`config.mk`:
```
export PLATFORM = asap7
export DESIGN_NAME = mem_access_unit
export DESIGN_NICKNAME = d
export VERILOG_FILES = /design/src/rtl/mem_access_unit.sv
export SDC_FILE = /design/constraint.sdc
export NUM_CORES = 1
export LEC_CHECK = 0
export ABC_AREA = 1
export ABC_CLOCK_PERIOD_IN_PS = 800
export BUFFER_PORTS_ARGS = -buffer_cell BUFx2_ASAP7_75t_R
export CAP_MARGIN = 5
export CORE_MARGIN = 1
export CORE_UTILIZATION = 55
export CORNER = WC
export DETAILED_ROUTE_END_ITERATION = 7
export GPL_TIMING_DRIVEN = 0
export PLACE_DENSITY = 0.82
export SLEW_MARGIN = 10
export SYNTH_ARGS = -nofsm -noshare
export SYNTH_HDL_FRONTEND = slang
export SYNTH_SLANG_ARGS = --single-unit
```
`constraint.sdc`:
```
# times in ps, capacitances in fF
create_clock -name clk -period 800 [get_ports clk]
set_input_delay 160 -clock clk [delete_from_list [all_inputs] [get_ports clk]]
set_output_delay 160 -clock clk [all_outputs]
set_load 3 [all_outputs]
```
`src/rtl/mem_access_unit.sv`:
```
// Load/store unit between a core request port and a byte-addressed SRAM that moves 4 bytes per access.
// Sub-word stores are read-modify-write so that the neighbouring bytes are written back unchanged.
module mem_access_unit #(
  parameter int ADDR_W = 16,
  parameter int DATA_W = 32
) (
  input  logic              clk,
  input  logic              rst,
  input  logic              req_valid,
  output logic              req_ready,
  input  logic              req_we,
  input  logic [1:0]        req_size,
  input  logic              req_unsigned,
  input  logic [ADDR_W-1:0] req_addr,
  input  logic [DATA_W-1:0] req_wdata,
  output logic              resp_valid,
  output logic [DATA_W-1:0] resp_rdata,
  output logic              resp_err,
  output logic              mem_enable,
  output logic              mem_wr,
  output logic [ADDR_W-1:0] mem_addr,
  output logic [DATA_W-1:0] mem_wdata,
  input  logic [DATA_W-1:0] mem_rdata
);
  localparam logic [1:0] SZ_BYTE = 2'b00;
  localparam logic [1:0] SZ_HALF = 2'b01;
  localparam logic [1:0] SZ_WORD = 2'b10;

  typedef enum logic [2:0] {IDLE, RD, RD_CAP, RMW_RD, RMW_CAP, WR, RESP} state_t;

  state_t              state_q, state_d;
  logic [ADDR_W-1:0]   addr_q, addr_d;
  logic [1:0]          size_q, size_d;
  logic                we_q, we_d;
  logic                uns_q, uns_d;
  logic [DATA_W-1:0]   wdata_q, wdata_d;
  logic                resp_valid_q, resp_valid_d;
  logic                resp_err_q, resp_err_d;
  logic [DATA_W-1:0]   resp_rdata_q, resp_rdata_d;
  logic                mem_en_q, mem_en_d;
  logic                mem_wr_q, mem_wr_d;
  logic [ADDR_W-1:0]   mem_addr_q, mem_addr_d;
  logic [DATA_W-1:0]   mem_wdata_q, mem_wdata_d;

  logic                req_bad;
  logic [DATA_W-1:0]   lane_mask;
  logic                ld_sign;
  logic [DATA_W-1:0]   ld_ext;
  logic [DATA_W-1:0]   st_merge;

  assign req_bad = (req_size == 2'b11) ||
                   ((req_size == SZ_HALF) && req_addr[0]) ||
                   ((req_size == SZ_WORD) && (req_addr[1:0] != 2'b00));

  // The addressed bytes always sit in the low lanes of the SRAM word.
  always_comb begin
    case (size_q)
      SZ_BYTE: lane_mask = DATA_W'(8'hFF);
      SZ_HALF: lane_mask = DATA_W'(16'hFFFF);
      default: lane_mask = '1;
    endcase
  end

  assign ld_sign  = (size_q == SZ_BYTE) ? mem_rdata[7] : mem_rdata[15];
  assign ld_ext   = (mem_rdata & lane_mask) | ((ld_sign && !uns_q) ? ~lane_mask : '0);
  assign st_merge = (mem_rdata & ~lane_mask) | (wdata_q & lane_mask);

  always_comb begin
    state_d      = state_q;
    addr_d       = addr_q;
    size_d       = size_q;
    we_d         = we_q;
    uns_d        = uns_q;
    wdata_d      = wdata_q;
    resp_valid_d = 1'b0;
    resp_err_d   = resp_err_q;
    resp_rdata_d = resp_rdata_q;
    mem_en_d     = 1'b0;
    mem_wr_d     = 1'b0;
    mem_addr_d   = '0;
    mem_wdata_d  = '0;
    case (state_q)
      IDLE: begin
        if (req_valid) begin
          addr_d  = req_addr;
          size_d  = req_size;
          we_d    = req_we;
          uns_d   = req_unsigned;
          wdata_d = req_wdata;
          if (req_bad) begin
            state_d      = RESP;
            resp_valid_d = 1'b1;
            resp_err_d   = 1'b1;
            resp_rdata_d = '0;
          end else if (!req_we) begin
            state_d    = RD;
            mem_en_d   = 1'b1;
            mem_addr_d = req_addr;
          end else if (req_size == SZ_WORD) begin
            state_d     = WR;
            mem_en_d    = 1'b1;
            mem_wr_d    = 1'b1;
            mem_addr_d  = req_addr;
            mem_wdata_d = req_wdata;
          end else begin
            state_d    = RMW_RD;
            mem_en_d   = 1'b1;
            mem_addr_d = req_addr;
          end
        end
      end
      RD:     state_d = RD_CAP;
      RMW_RD: state_d = RMW_CAP;
      RMW_CAP: begin
        state_d     = WR;
        mem_en_d    = 1'b1;
        mem_wr_d    = 1'b1;
        mem_addr_d  = addr_q;
        mem_wdata_d = st_merge;
      end
      // Stores complete with zero data so resp_rdata never leaks a stale load.
      RD_CAP, WR: begin
        state_d      = RESP;
        resp_valid_d = 1'b1;
        resp_err_d   = 1'b0;
        resp_rdata_d = we_q ? '0 : ld_ext;
      end
      RESP:    state_d = IDLE;
      default: state_d = IDLE;
    endcase
  end

  always_ff @(posedge clk) begin
    if (rst) begin
      state_q      <= IDLE;
      addr_q       <= '0;
      size_q       <= '0;
      we_q         <= 1'b0;
      uns_q        <= 1'b0;
      wdata_q      <= '0;
      resp_valid_q <= 1'b0;
      resp_err_q   <= 1'b0;
      resp_rdata_q <= '0;
      mem_en_q     <= 1'b0;
      mem_wr_q     <= 1'b0;
      mem_addr_q   <= '0;
      mem_wdata_q  <= '0;
    end else begin
      state_q      <= state_d;
      addr_q       <= addr_d;
      size_q       <= size_d;
      we_q         <= we_d;
      uns_q        <= uns_d;
      wdata_q      <= wdata_d;
      resp_valid_q <= resp_valid_d;
      resp_err_q   <= resp_err_d;
      resp_rdata_q <= resp_rdata_d;
      mem_en_q     <= mem_en_d;
      mem_wr_q     <= mem_wr_d;
      mem_addr_q   <= mem_addr_d;
      mem_wdata_q  <= mem_wdata_d;
    end
  end

  // Gating with rst keeps an in-flight write from reaching the SRAM during the reset cycle.
  assign mem_enable = mem_en_q && !rst;
  assign mem_wr     = mem_wr_q && !rst;
  assign mem_addr   = mem_addr_q;
  assign mem_wdata  = mem_wdata_q;
  assign req_ready  = (state_q == IDLE);
  assign resp_valid = resp_valid_q;
  assign resp_err   = resp_err_q;
  assign resp_rdata = resp_rdata_q;

endmodule

```
==> summary.md, run 1 <==
| Metric | Value |
|---|---|
| Mapped Avg Cell Area | between 0.1 and 0.15 um^2 |
| Global-route wire length before repair | 3210 um |
| Pwr Density | between 5000 and 6000 mW/mm^2 |
| Detailed Place HPWL | 1600 um |
| Post-CTS Resized | 0 |
| GR Util M3 | 0.221 |
| Critical Path, Cell by Cell | BUFx2 > BUFx2 > BUFx2 > NOR2x1 > BUFx2 |
| Mapped Nets | between 800 and 900 |
| Most frequent cells in the layout | BUFx2 (213), DFFHQNx1 (139), INVx1 (130) |
| DIE AREA | between 200 and 250 um^2 |
| # rows | 49 |
| Nets | between 1000 and 1500 |
| Setup crit end kind | output pin |
| CP top delay family | buffers and inverters |
| Status | finished clean |
| DRT antenna net count | 0 |
| Die Ht | 15.4 um |
| Number of I/O port buffers | between 150 and 200 |
| Ports | between 150 and 200 |
| Residual DRC | 0 |
| Routed wire length | 2050 um |
| Top post-synthesis cells by area | DFFHQNx1 (41%), AOI21x1 (12%), OA21x2 (7.3%), NAND2x1 (6.9%), INVx1 (5.8%) |
| Post-Route Setup TNS | 0 ps |
| Synth Instances | roughly 770 |
| M4 Use GR | 0.0404 |
| Setup Buffers After CTS | 0 |
| Synth area leader | DFFHQNx1 |
| Placed Instances | between 1000 and 1500 |
| Drt pass-1 iters | 3 |
| Leakage power | between 1000 and 1500 nW |
| Setup-failing EPs final | 0 |
| Period utilisation layout | 0.698 |
| CP bufs+invs | 4 |
| CTS clk-pin slew, worst paths | 23 ps |
| Via/cell ratio | between 6 and 7 |
| Main combinational cell family by area after synthesis | compound AO/OA/AOI/OAI gates |
| Overall Global Routing Usage | 0.108 |
| XOR/XNOR share of the synthesized area | 0 |
| TritonCTS sink count | ~140 |
| Fin crit period | around 560 ps |
| Crit start category | input pin |
| Grt peak-use layer | M2 |
| Core Util, Final | 0.676 |
| Unique cell type count in the Yosys netlist | 23 |
| Syn Std Cell Area | roughly 100 um^2 |
| Post-synthesis sequential area ratio | 0.412 |
| Routed vias | 7016 |
| Routing usage on M2 | 0.235 |
| Number of fillers in the final layout | 967 |
| F_max | about 1800 MHz |
| Commonest non-fill, non-tap cell in the layout | BUFx2 |
| GPL Wtd Cong | 0.561 |
| Critical path depth in cells | 5 |
| Area Growth Syn to Fin | 21.3% |
| VDD IR max | between 2 and 2.5 mV |
| Starting density of the core | 0.557 |
| Fin cells | between 1000 and 1500 |
| Fin. max-slew vios | 0 |
| Grt ovf | 0 |
| Worst-Skew Late Latency | about 120 ps |
| Slew @ Worst Pin | around 130 ps |
| Core footprint | roughly 180 um^2 |
| Critical Path Most Common Cell | BUFx2 |
| Worst Setup Path Type | in2out |
| R2R depth | 7 |
| CP peak stage delay | between 80 and 90 ps |
| Critical Path RT | around 640 ps |
| Initial DRC Count | 70 |
| Area of the multi-input gates | between 40 and 50 um^2 |
| Critical path's slowest cell | BUFx2 |
| Syn. warnings | 1 |
| ANT cells | 0 |
| Depth of the CTS H-tree | 4 |
| Post-synthesis simple-gate area fraction | 0.200 |
| RSZ-0062 raised after global routing | no |
| Hold depth | 3 |
| FF+latch count, synth | between 100 and 150 |
| Clock tree buffer depth | 2 |
| Share of layout cells above drive strength 1 | 0.347 |
| Largest net degree at the start of global routing | 17 |
| Clk root buf | BUFx4 |
| Layout Skew | between 7 and 8 ps |
| Vias in the first global route | about 6800 |
| TritonCTS Buffers | 17 |
| Relative slew slack | 0.579 |
| Fraction of the mapped netlist area in adder cells | 0 |
| # hold bufs at CTS | 0 |
| Critical Path AT | 398 ps |
| Count of final hold-check violations | 0 |
| Worst Path Max Fanout | 10 |
| Seq. cell area | 40.5 um^2 |
| TritonCTS clock tree | built |
| Compound-gate portion of the synthesized area | 0.280 |
| Routed wire length per instance | about 1.9 um |
| Max_cap viols | 0 |
| Hold crit path type | in2reg |
| Die X | between 15 and 20 um |
| Top-area cell type share of the netlist area | 0.412 |
[metrics by stage]
stage | hold WS [ps] | setup WS [ps] | cell area (um^2) | total power [mW]
after detailed placement | 90.0 | 243 | 114 | 0.449
final | 71.9 | 242 | 119 | 0.613
after CTS | 69.0 | 242 | 119 | 0.615
after global routing | 65.3 | 232 | 119 | 0.631
after global placement | 89.1 | 243 | 114 | 0.447
after floorplan | 85.4 | 333 | 98.3 | 0.405
[power breakdown]
| part | internal, mW | leakage, nW | switching [mW] | total (mW) |
|---|---|---|---|---|
| clock | 0.109 | 112 | 0.0611 | 0.170 |
| sequential | 0.211 | 369 | 0.0126 | 0.224 |
| combinational | 0.0830 | 969 | 0.135 | 0.219 |
[cell usage after synthesis]
cell,instances
NOR2x1,64
OR4x1,8
AND3x1,4
NAND3x2,1
AOI211x1,1
AOI22x1,16
AOI21x1,105
BUFx2,39
BUFx6f,6
DFFHQNx1,139
AO21x1,30
AND2x4,2
NAND2x1,77
INVx2,2
BUFx3,11
BUFx4,1
OA21x2,70
AND4x1,1
INVx1,130
NAND3x1,32
NAND2x2,1
OAI21x1,26
AND2x2,2
[flip-flops by register name, summed over array words and instances (netlist names), 2 cells and up]
| name | flops |
|---|---|
| mem_wdata | 32 |
| resp_rdata | 32 |
| wdata_q | 32 |
| addr_q | 16 |
| mem_addr | 16 |
| state_q | 3 |
| size_q | 2 |
[final timing paths]
kind,startpoint,endpoint,slack (ps)
setup / recovery,rst,mem_enable,242
hold reg to reg,resp_err,resp_err,89
hold / removal,req_addr[6],mem_addr[6],72
setup reg to reg,state_q[2],resp_rdata[6],380
[per-layer routing]
metal	part of all wire	vias up	wire length (um)
M1	-	2824	-
M2	0.37	3690	757
M3	0.49	391	993
M4	0.10	111	210
M5	0.042	0	85
M6	0	0	0
M7	0	-	0
[worst register-to-register path: stages (launching register included)]
cell and delay (ps):
DFFHQNx1 101, INVx1 47, AOI21x1 30, NOR2x1 41, AOI21x1 74, BUFx6f 61, NAND2x1 21, AOI21x1 19
[layout make-up]
class,count,area share
Timing Repair Buffer,171,0.105
Buffer,57,0.0401
Clock buffer,29,0.0457
Tap cell,98,0.0240
Sequential cell,139,0.340
Inverter,132,0.0487
Clock inverter,2,0.00122
Multi-Input combinational cell,440,0.396
[cells by family after synthesis]
logic type	Yosys count
buffers and inverters	189
AOI/OAI and AO/OA	248
DFF	139
and+or+nand+nor	192
(Power assumes the default switching activity.)
==> run 2: changes to the inputs <==
ABC_CLOCK_PERIOD_IN_PS = 497   (was 800)
CORE_UTILIZATION = 50   (was 55)
PLACE_DENSITY = 0.78   (was 0.82)
clock period = 497 ps   (was 800 ps; I/O delays follow)
==> summary.md, run 2 (synthesis gave the netlist of run 1 again) <==
| Metric | Value |
|---|---|
| Status | finished clean |
| Worst-Skew Late Latency | 123 ps (about the same) |
| DIE AREA | 257 um^2 (+8.7%) |
| VDD IR max | 2.86 mV (+23%) |
| Starting density of the core | 0.510 (-0.0466) |
| Setup Buffers After CTS | 0 (unchanged) |
| Via/cell ratio | 6.47 (-1.6%) |
| Share of layout cells above drive strength 1 | 0.348 (+0.000672) |
| Routed wire length | 2060 um (+0.64%) |
| Area after DPL | 114 um^2 (+0.10%) |
| Period utilisation layout | 0.962 |
| CP bufs+invs | 2 (-2) |
| # hold bufs at CTS | 0 (unchanged) |
| CTS clk-pin slew, worst paths | 24 ps (about the same) |
| Most frequent cells in the layout | BUFx2 (210), DFFHQNx1 (139), INVx1 (130) |
| TritonCTS sink count | 139 (unchanged) |
| Leakage power | 1470 nW (+1.2%) |
| Clk root buf | BUFx4 |
| # rows | 51 (+4.1%) |
| Grt ovf | 0 (unchanged) |
| Global-route wire length before repair | 3270 um (+1.8%) |
| Critical path's slowest cell | DFFHQNx1 |
| Worst Setup Path Type | reg2out |
| Setup crit end kind | output pin |
| Max_cap viols | 0 (unchanged) |
| Depth of the CTS H-tree | 4 (unchanged) |
| DRT antenna net count | 0 (unchanged) |
| GPL Wtd Cong | 0.559 (-0.25%) |
| Drt pass-1 iters | 3 (unchanged) |
| Fin cells | 1073 (+0.47%) |
| Design Power | 1.02 mW (+66%) |
| Routed vias | 6939 (-1.1%) |
| FF-to-FF setup slack | 76 ps (-304 ps) |
| ANT cells | 0 (unchanged) |
| RR Endpoint | resp_rdata[9] |
| Critical Path AT | 379 ps (-19 ps) |
| Fin. max-slew vios | 0 (unchanged) |
| Relative slew slack | 0.579 (about the same) |
| Post-CTS Resized | 0 (unchanged) |
| Clock tree buffer depth | 2 (unchanged) |
| TritonCTS Buffers | 17 (unchanged) |
| Pwr Density | 8460 mW/mm^2 (+64%) |
| Hold depth | 3 (unchanged) |
| TritonCTS clock tree | built |
| Placed Instances | 1041 (+0.39%) |
| Critical Path, Cell by Cell | BUFx2 > AND3x1 > BUFx2 |
| F_max | approximately 2100 MHz |
| Hold_ws | 9.17 ps (-62.7 ps) |
| Commonest non-fill, non-tap cell in the layout | BUFx2 |
| Setup-failing EPs final | 0 (unchanged) |
| Critical Path Most Common Cell | BUFx2 |
| CP peak stage delay | 100 ps (+18 ps) |
| Core footprint | 193 um^2 (+9.1%) |
| Fin crit period | roughly 480 ps |
| Slew @ Worst Pin | 135 ps (-0.0533 ps) |
| Nets | 1045 (unchanged) |
| Post-Route Setup TNS | 0 ps (unchanged) |
| Crit start category | register |
| Routed wire length per instance | 1.92 um (+0.17%) |
| WHS Endpoint | mem_addr[12] |
| Hold crit path type | in2reg |
| Ports | 172 (unchanged) |
| Area Growth Syn to Fin | 22.1% |
| Critical Path RT | 398 ps (-242 ps) |
| R2R depth | 8 (+1) |
| Initial DRC Count | 74 (+5.7%) |
| Hold Path Origin | req_addr[12] |
| Vias in the first global route | 6674 (-1.5%) |
| Overall Global Routing Usage | 0.0994 (-0.00900) |
| RSZ-0062 raised after global routing | no |
| CP top delay family | buffers and inverters |
| Layout Skew | 8.02 ps (+0.219 ps) |
| Largest net degree at the start of global routing | 17 (unchanged) |
| Detailed Place HPWL | 1610 um (+0.25%) |
| Design Area, Final | 120 um^2 (+0.69%) |
| Die Ht | 16.0 um (+4.2%) |
| Die X | 16.0 um (+4.2%) |
| Worst Path Max Fanout | 10 (unchanged) |
| Number of I/O port buffers | 171 (unchanged) |
| Count of final hold-check violations | 0 (unchanged) |
| Residual DRC | 0 (unchanged) |
| Reg-to-Reg Start | state_q[0] |
[run 2: cell types whose count changed in the layout (fill, tap and decap cells not counted), sizes merged]
cell	previous run	this run
INV	134	139
BUF	257	253
[run 2: how the worst max path moves through the flow]
stage,from,to,slack (ps),depth (start not counted)
2_1_floorplan,rst,mem_wdata[21],120,6
3_3_place_gp,rst,mem_wdata[22],43,7
3_5_place_dp,rst,mem_wdata[21],42,7
4_1_cts,state_q[2],req_ready,17,3
5_1_grt,state_q[2],req_ready,3,3
6_report,state_q[2],req_ready,19,3
[run 2: final cells by class]
| class | count | area, um^2 |
|---|---|---|
| well taps | 102 | 2.97 |
| inverters | 132 | 5.80 |
| multi-input cells | 440 | 47.2 |
| plain buffers | 57 | 4.78 |
| fillers | 1083 | 72.5 |
| repair buffers | 171 | 12.5 |
| flip-flops and latches | 139 | 40.5 |
| clock inverters | 7 | 0.685 |
| clock buffers | 25 | 5.61 |
[run 2: where the power goes]
part           internal [mW]  switching (mW)  total [mW]
sequential             0.340          0.0199       0.360
clock                  0.194           0.110       0.304
combinational          0.134           0.217       0.351
total                  0.667           0.346        1.02
[run 2: routing by layer]
metal  up-vias  track usage  wire length, um
M1        2825            -                -
M2        3634        0.220              806
M3         369        0.192              951
M4         107       0.0349              183
M5           4       0.0391              116
M6           0            0                0
M7           -            0                0
[run 2: worst min-delay path, cell delays in order]
cell and delay, ps:
BUFx2 26, AOI22x1 15, NOR2x1 13
[run 2: per-stage QoR]
step / setup WS (ps) / util
after global routing: 2.82 / 0.623
final: 18.7 / 0.623
after detailed placement: 41.9 / 0.591
after floorplan: 120 / -
after CTS: 16.6 / 0.623
after global placement: 43.4 / 0.591
==> run 3: changes to the inputs <==
ABC_CLOCK_PERIOD_IN_PS = 410   (was 497)
CORE_ASPECT_RATIO = 1.5   (was unset)
RECOVER_POWER = 100   (was unset)
clock period = 410 ps   (was 497 ps; I/O delays follow)
==> summary.md, run 3 (synthesis gave the netlist of run 1 again) <==
| Metric | Value |
|---|---|
| Status | finished clean |
| Routed wire length | 2180 um (+5.7%) |
| Detailed Place HPWL | 1680 um (+4.7%) |
| R2R depth | 7 (-1) |
| Max_cap viols | 0 (unchanged) |
| Worst-Skew Late Latency | 125 ps (+2 ps) |
| Hold_ws | 4.71 ps (-4.46 ps) |
| VDD IR max | 3.73 mV (+30%) |
| TritonCTS sink count | 139 (unchanged) |
| DIE AREA | 258 um^2 (+0.45%) |
| Area Growth Syn to Fin | 28.0% |
| Routed wire length per instance | 1.88 um (-2.1%) |
| Setup crit end kind | output pin |
| Depth of the CTS H-tree | 4 (unchanged) |
| Clock tree buffer depth | 2 (unchanged) |
| Worst Setup Path Type | reg2out |
| Critical Path RT | 328 ps (-70 ps) |
| Critical Path AT | 322 ps (-57 ps) |
| Layout Skew | 7.50 ps (-0.511 ps) |
| Period utilisation layout | 0.985 |
| Fin. max-slew vios | 0 (unchanged) |
| Nets | 1108 (+6.0%) |
| RSZ-0062 raised after global routing | yes |
| Setup-failing EPs final | 0 (unchanged) |
| Commonest non-fill, non-tap cell in the layout | BUFx2 |
| CTS clk-pin slew, worst paths | 24 ps (about the same) |
| # rows | 63 (+24%) |
| Overall Global Routing Usage | 0.107 (+0.00721) |
| Hold depth | 3 (unchanged) |
| WL M4 | 161 um (-12%) |
| TritonCTS Buffers | 17 (unchanged) |
| RR Endpoint | mem_addr[13] |
| Number of I/O port buffers | 171 (unchanged) |
| Hold Path Origin | req_size[1] |
| Initial DRC Count | 122 (+65%) |
| Core footprint | 194 um^2 (+0.64%) |
| Wl on M2 | 725 um (-10%) |
| M3 WL | 1160 um (+22%) |
| Die X | 13.4 um (-16%) |
| Fin crit period | 404 ps |
| Pwr Density | 10000 mW/mm^2 (+19%) |
| Starting density of the core | 0.507 (-0.00323) |
| Clk root buf | BUFx4 |
| FF-to-FF setup slack | 10 ps (-66 ps) |
| Grt ovf | 0 (unchanged) |
| Design Area, Final | 126 um^2 (+4.8%) |
| Count of final hold-check violations | 0 (unchanged) |
| TritonCTS clock tree | built |
| Largest net degree at the start of global routing | 17 (unchanged) |
| Leakage power | 1540 nW (+5.1%) |
| Die Ht | 19.2 um (+20%) |
| Placed Instances | 1065 (+2.3%) |
| Ports | 172 (unchanged) |
| Routed vias | 7202 (+3.8%) |
| Fin cells | 1158 (+7.9%) |
| Share of layout cells above drive strength 1 | 0.389 (+0.0405) |
| WHS Endpoint | size_q[1] |
| Reg-to-Reg Start | state_q[2] |
| Via/cell ratio | 6.22 (-3.8%) |
| Core Util, Final | 0.649 (+0.0260) |
| Slew @ Worst Pin | 155 ps (+20.3 ps) |
| Global-route wire length before repair | 3420 um (+4.8%) |
| Hold crit path type | in2reg |
| ANT cells | 0 (unchanged) |
| Max layer used | M5 |
| Area after DPL | 114 um^2 (+0.62%) |
| Most frequent cells in the layout | BUFx2 (267), DFFHQNx1 (139), INVx1 (129) |
| Worst Path Max Fanout | 8 (-2) |
| Relative slew slack | 0.516 (-0.0634) |
| F_max | between 2000 and 2500 MHz |
| Crit start category | register |
| Vias in the first global route | 7189 (+7.7%) |
| GPL Wtd Cong | 0.542 (-3.2%) |
| Residual DRC | 0 (unchanged) |
| DRT antenna net count | 0 (unchanged) |
| Drt pass-1 iters | 3 (unchanged) |
-- run 3: cell count changes in the layout (fill, tap and decap cells not counted), sizes merged --
cell / change
BUF: +64
INV: -3
-- run 3: worst max path at each step --
stage               start              to  depth (start not counted)
6_report       state_q[0]       req_ready                          3
5_1_grt        state_q[2]       req_ready                          3
4_1_cts        state_q[2]       req_ready                          3
3_5_place_dp          rst   mem_wdata[21]                          7
3_3_place_gp          rst   mem_wdata[21]                          7
2_1_floorplan  state_q[0]  resp_rdata[17]                          8
-- run 3: routing by layer --
metal / up-vias / GRT usage
M7: - / 0
M4: 128 / 0.0338
M2: 3809 / 0.198
M1: 2949 / -
M6: 0 / 0
M5: 0 / 0.0458
M3: 316 / 0.239
-- run 3: through the flow --
| step | setup WS, ps | total power, mW | TNS (ps) |
|---|---|---|---|
| after floorplan | 37.6 | 0.789 | 0 |
| after global placement | -24.4 | 0.874 | -258 |
| after detailed placement | -29.9 | 0.878 | -310 |
| after CTS | -4.14 | 1.27 | -4.14 |
| after global routing | -10.7 | 1.30 | -125 |
| final | 5.97 | 1.26 | 0 |
-- run 3: repair_timing --
| action | 4_1_cts | 5_1_grt |
|---|---|---|
| hold buffers | 58 | 1 |
| endpoints found under the setup margin | 30 | 113 |
| endpoints found under the hold margin | 97 | 1 |
| setup buffers | 3 | 3 |
| resized for setup | 7 | 12 |
-- run 3: report_power, final --
part           switching [mW]  internal, mW  leakage (nW)
Clock                   0.128         0.252           134
Sequential             0.0239         0.412           369
Combinational           0.270         0.175          1040
Total                   0.422         0.839          1540
-- run 3: layout make-up --
cell class                      instances  area (um^2)
Buffer                                 55         4.88
Clock buffer                           26         6.11
Clock inverter                          4        0.335
Fill cell                            1057         68.0
Inverter                              132         5.82
Multi-Input combinational cell        440         47.3
Sequential cell                       139         40.5
Tap cell                              126         3.67
Timing Repair Buffer                  236         17.2
-- run 3: critical path, cell delays in order (launching register included) --
cell	delay [ps]
DFFHQNx1	80
BUFx6f	37
AND3x1	43
BUFx3	35
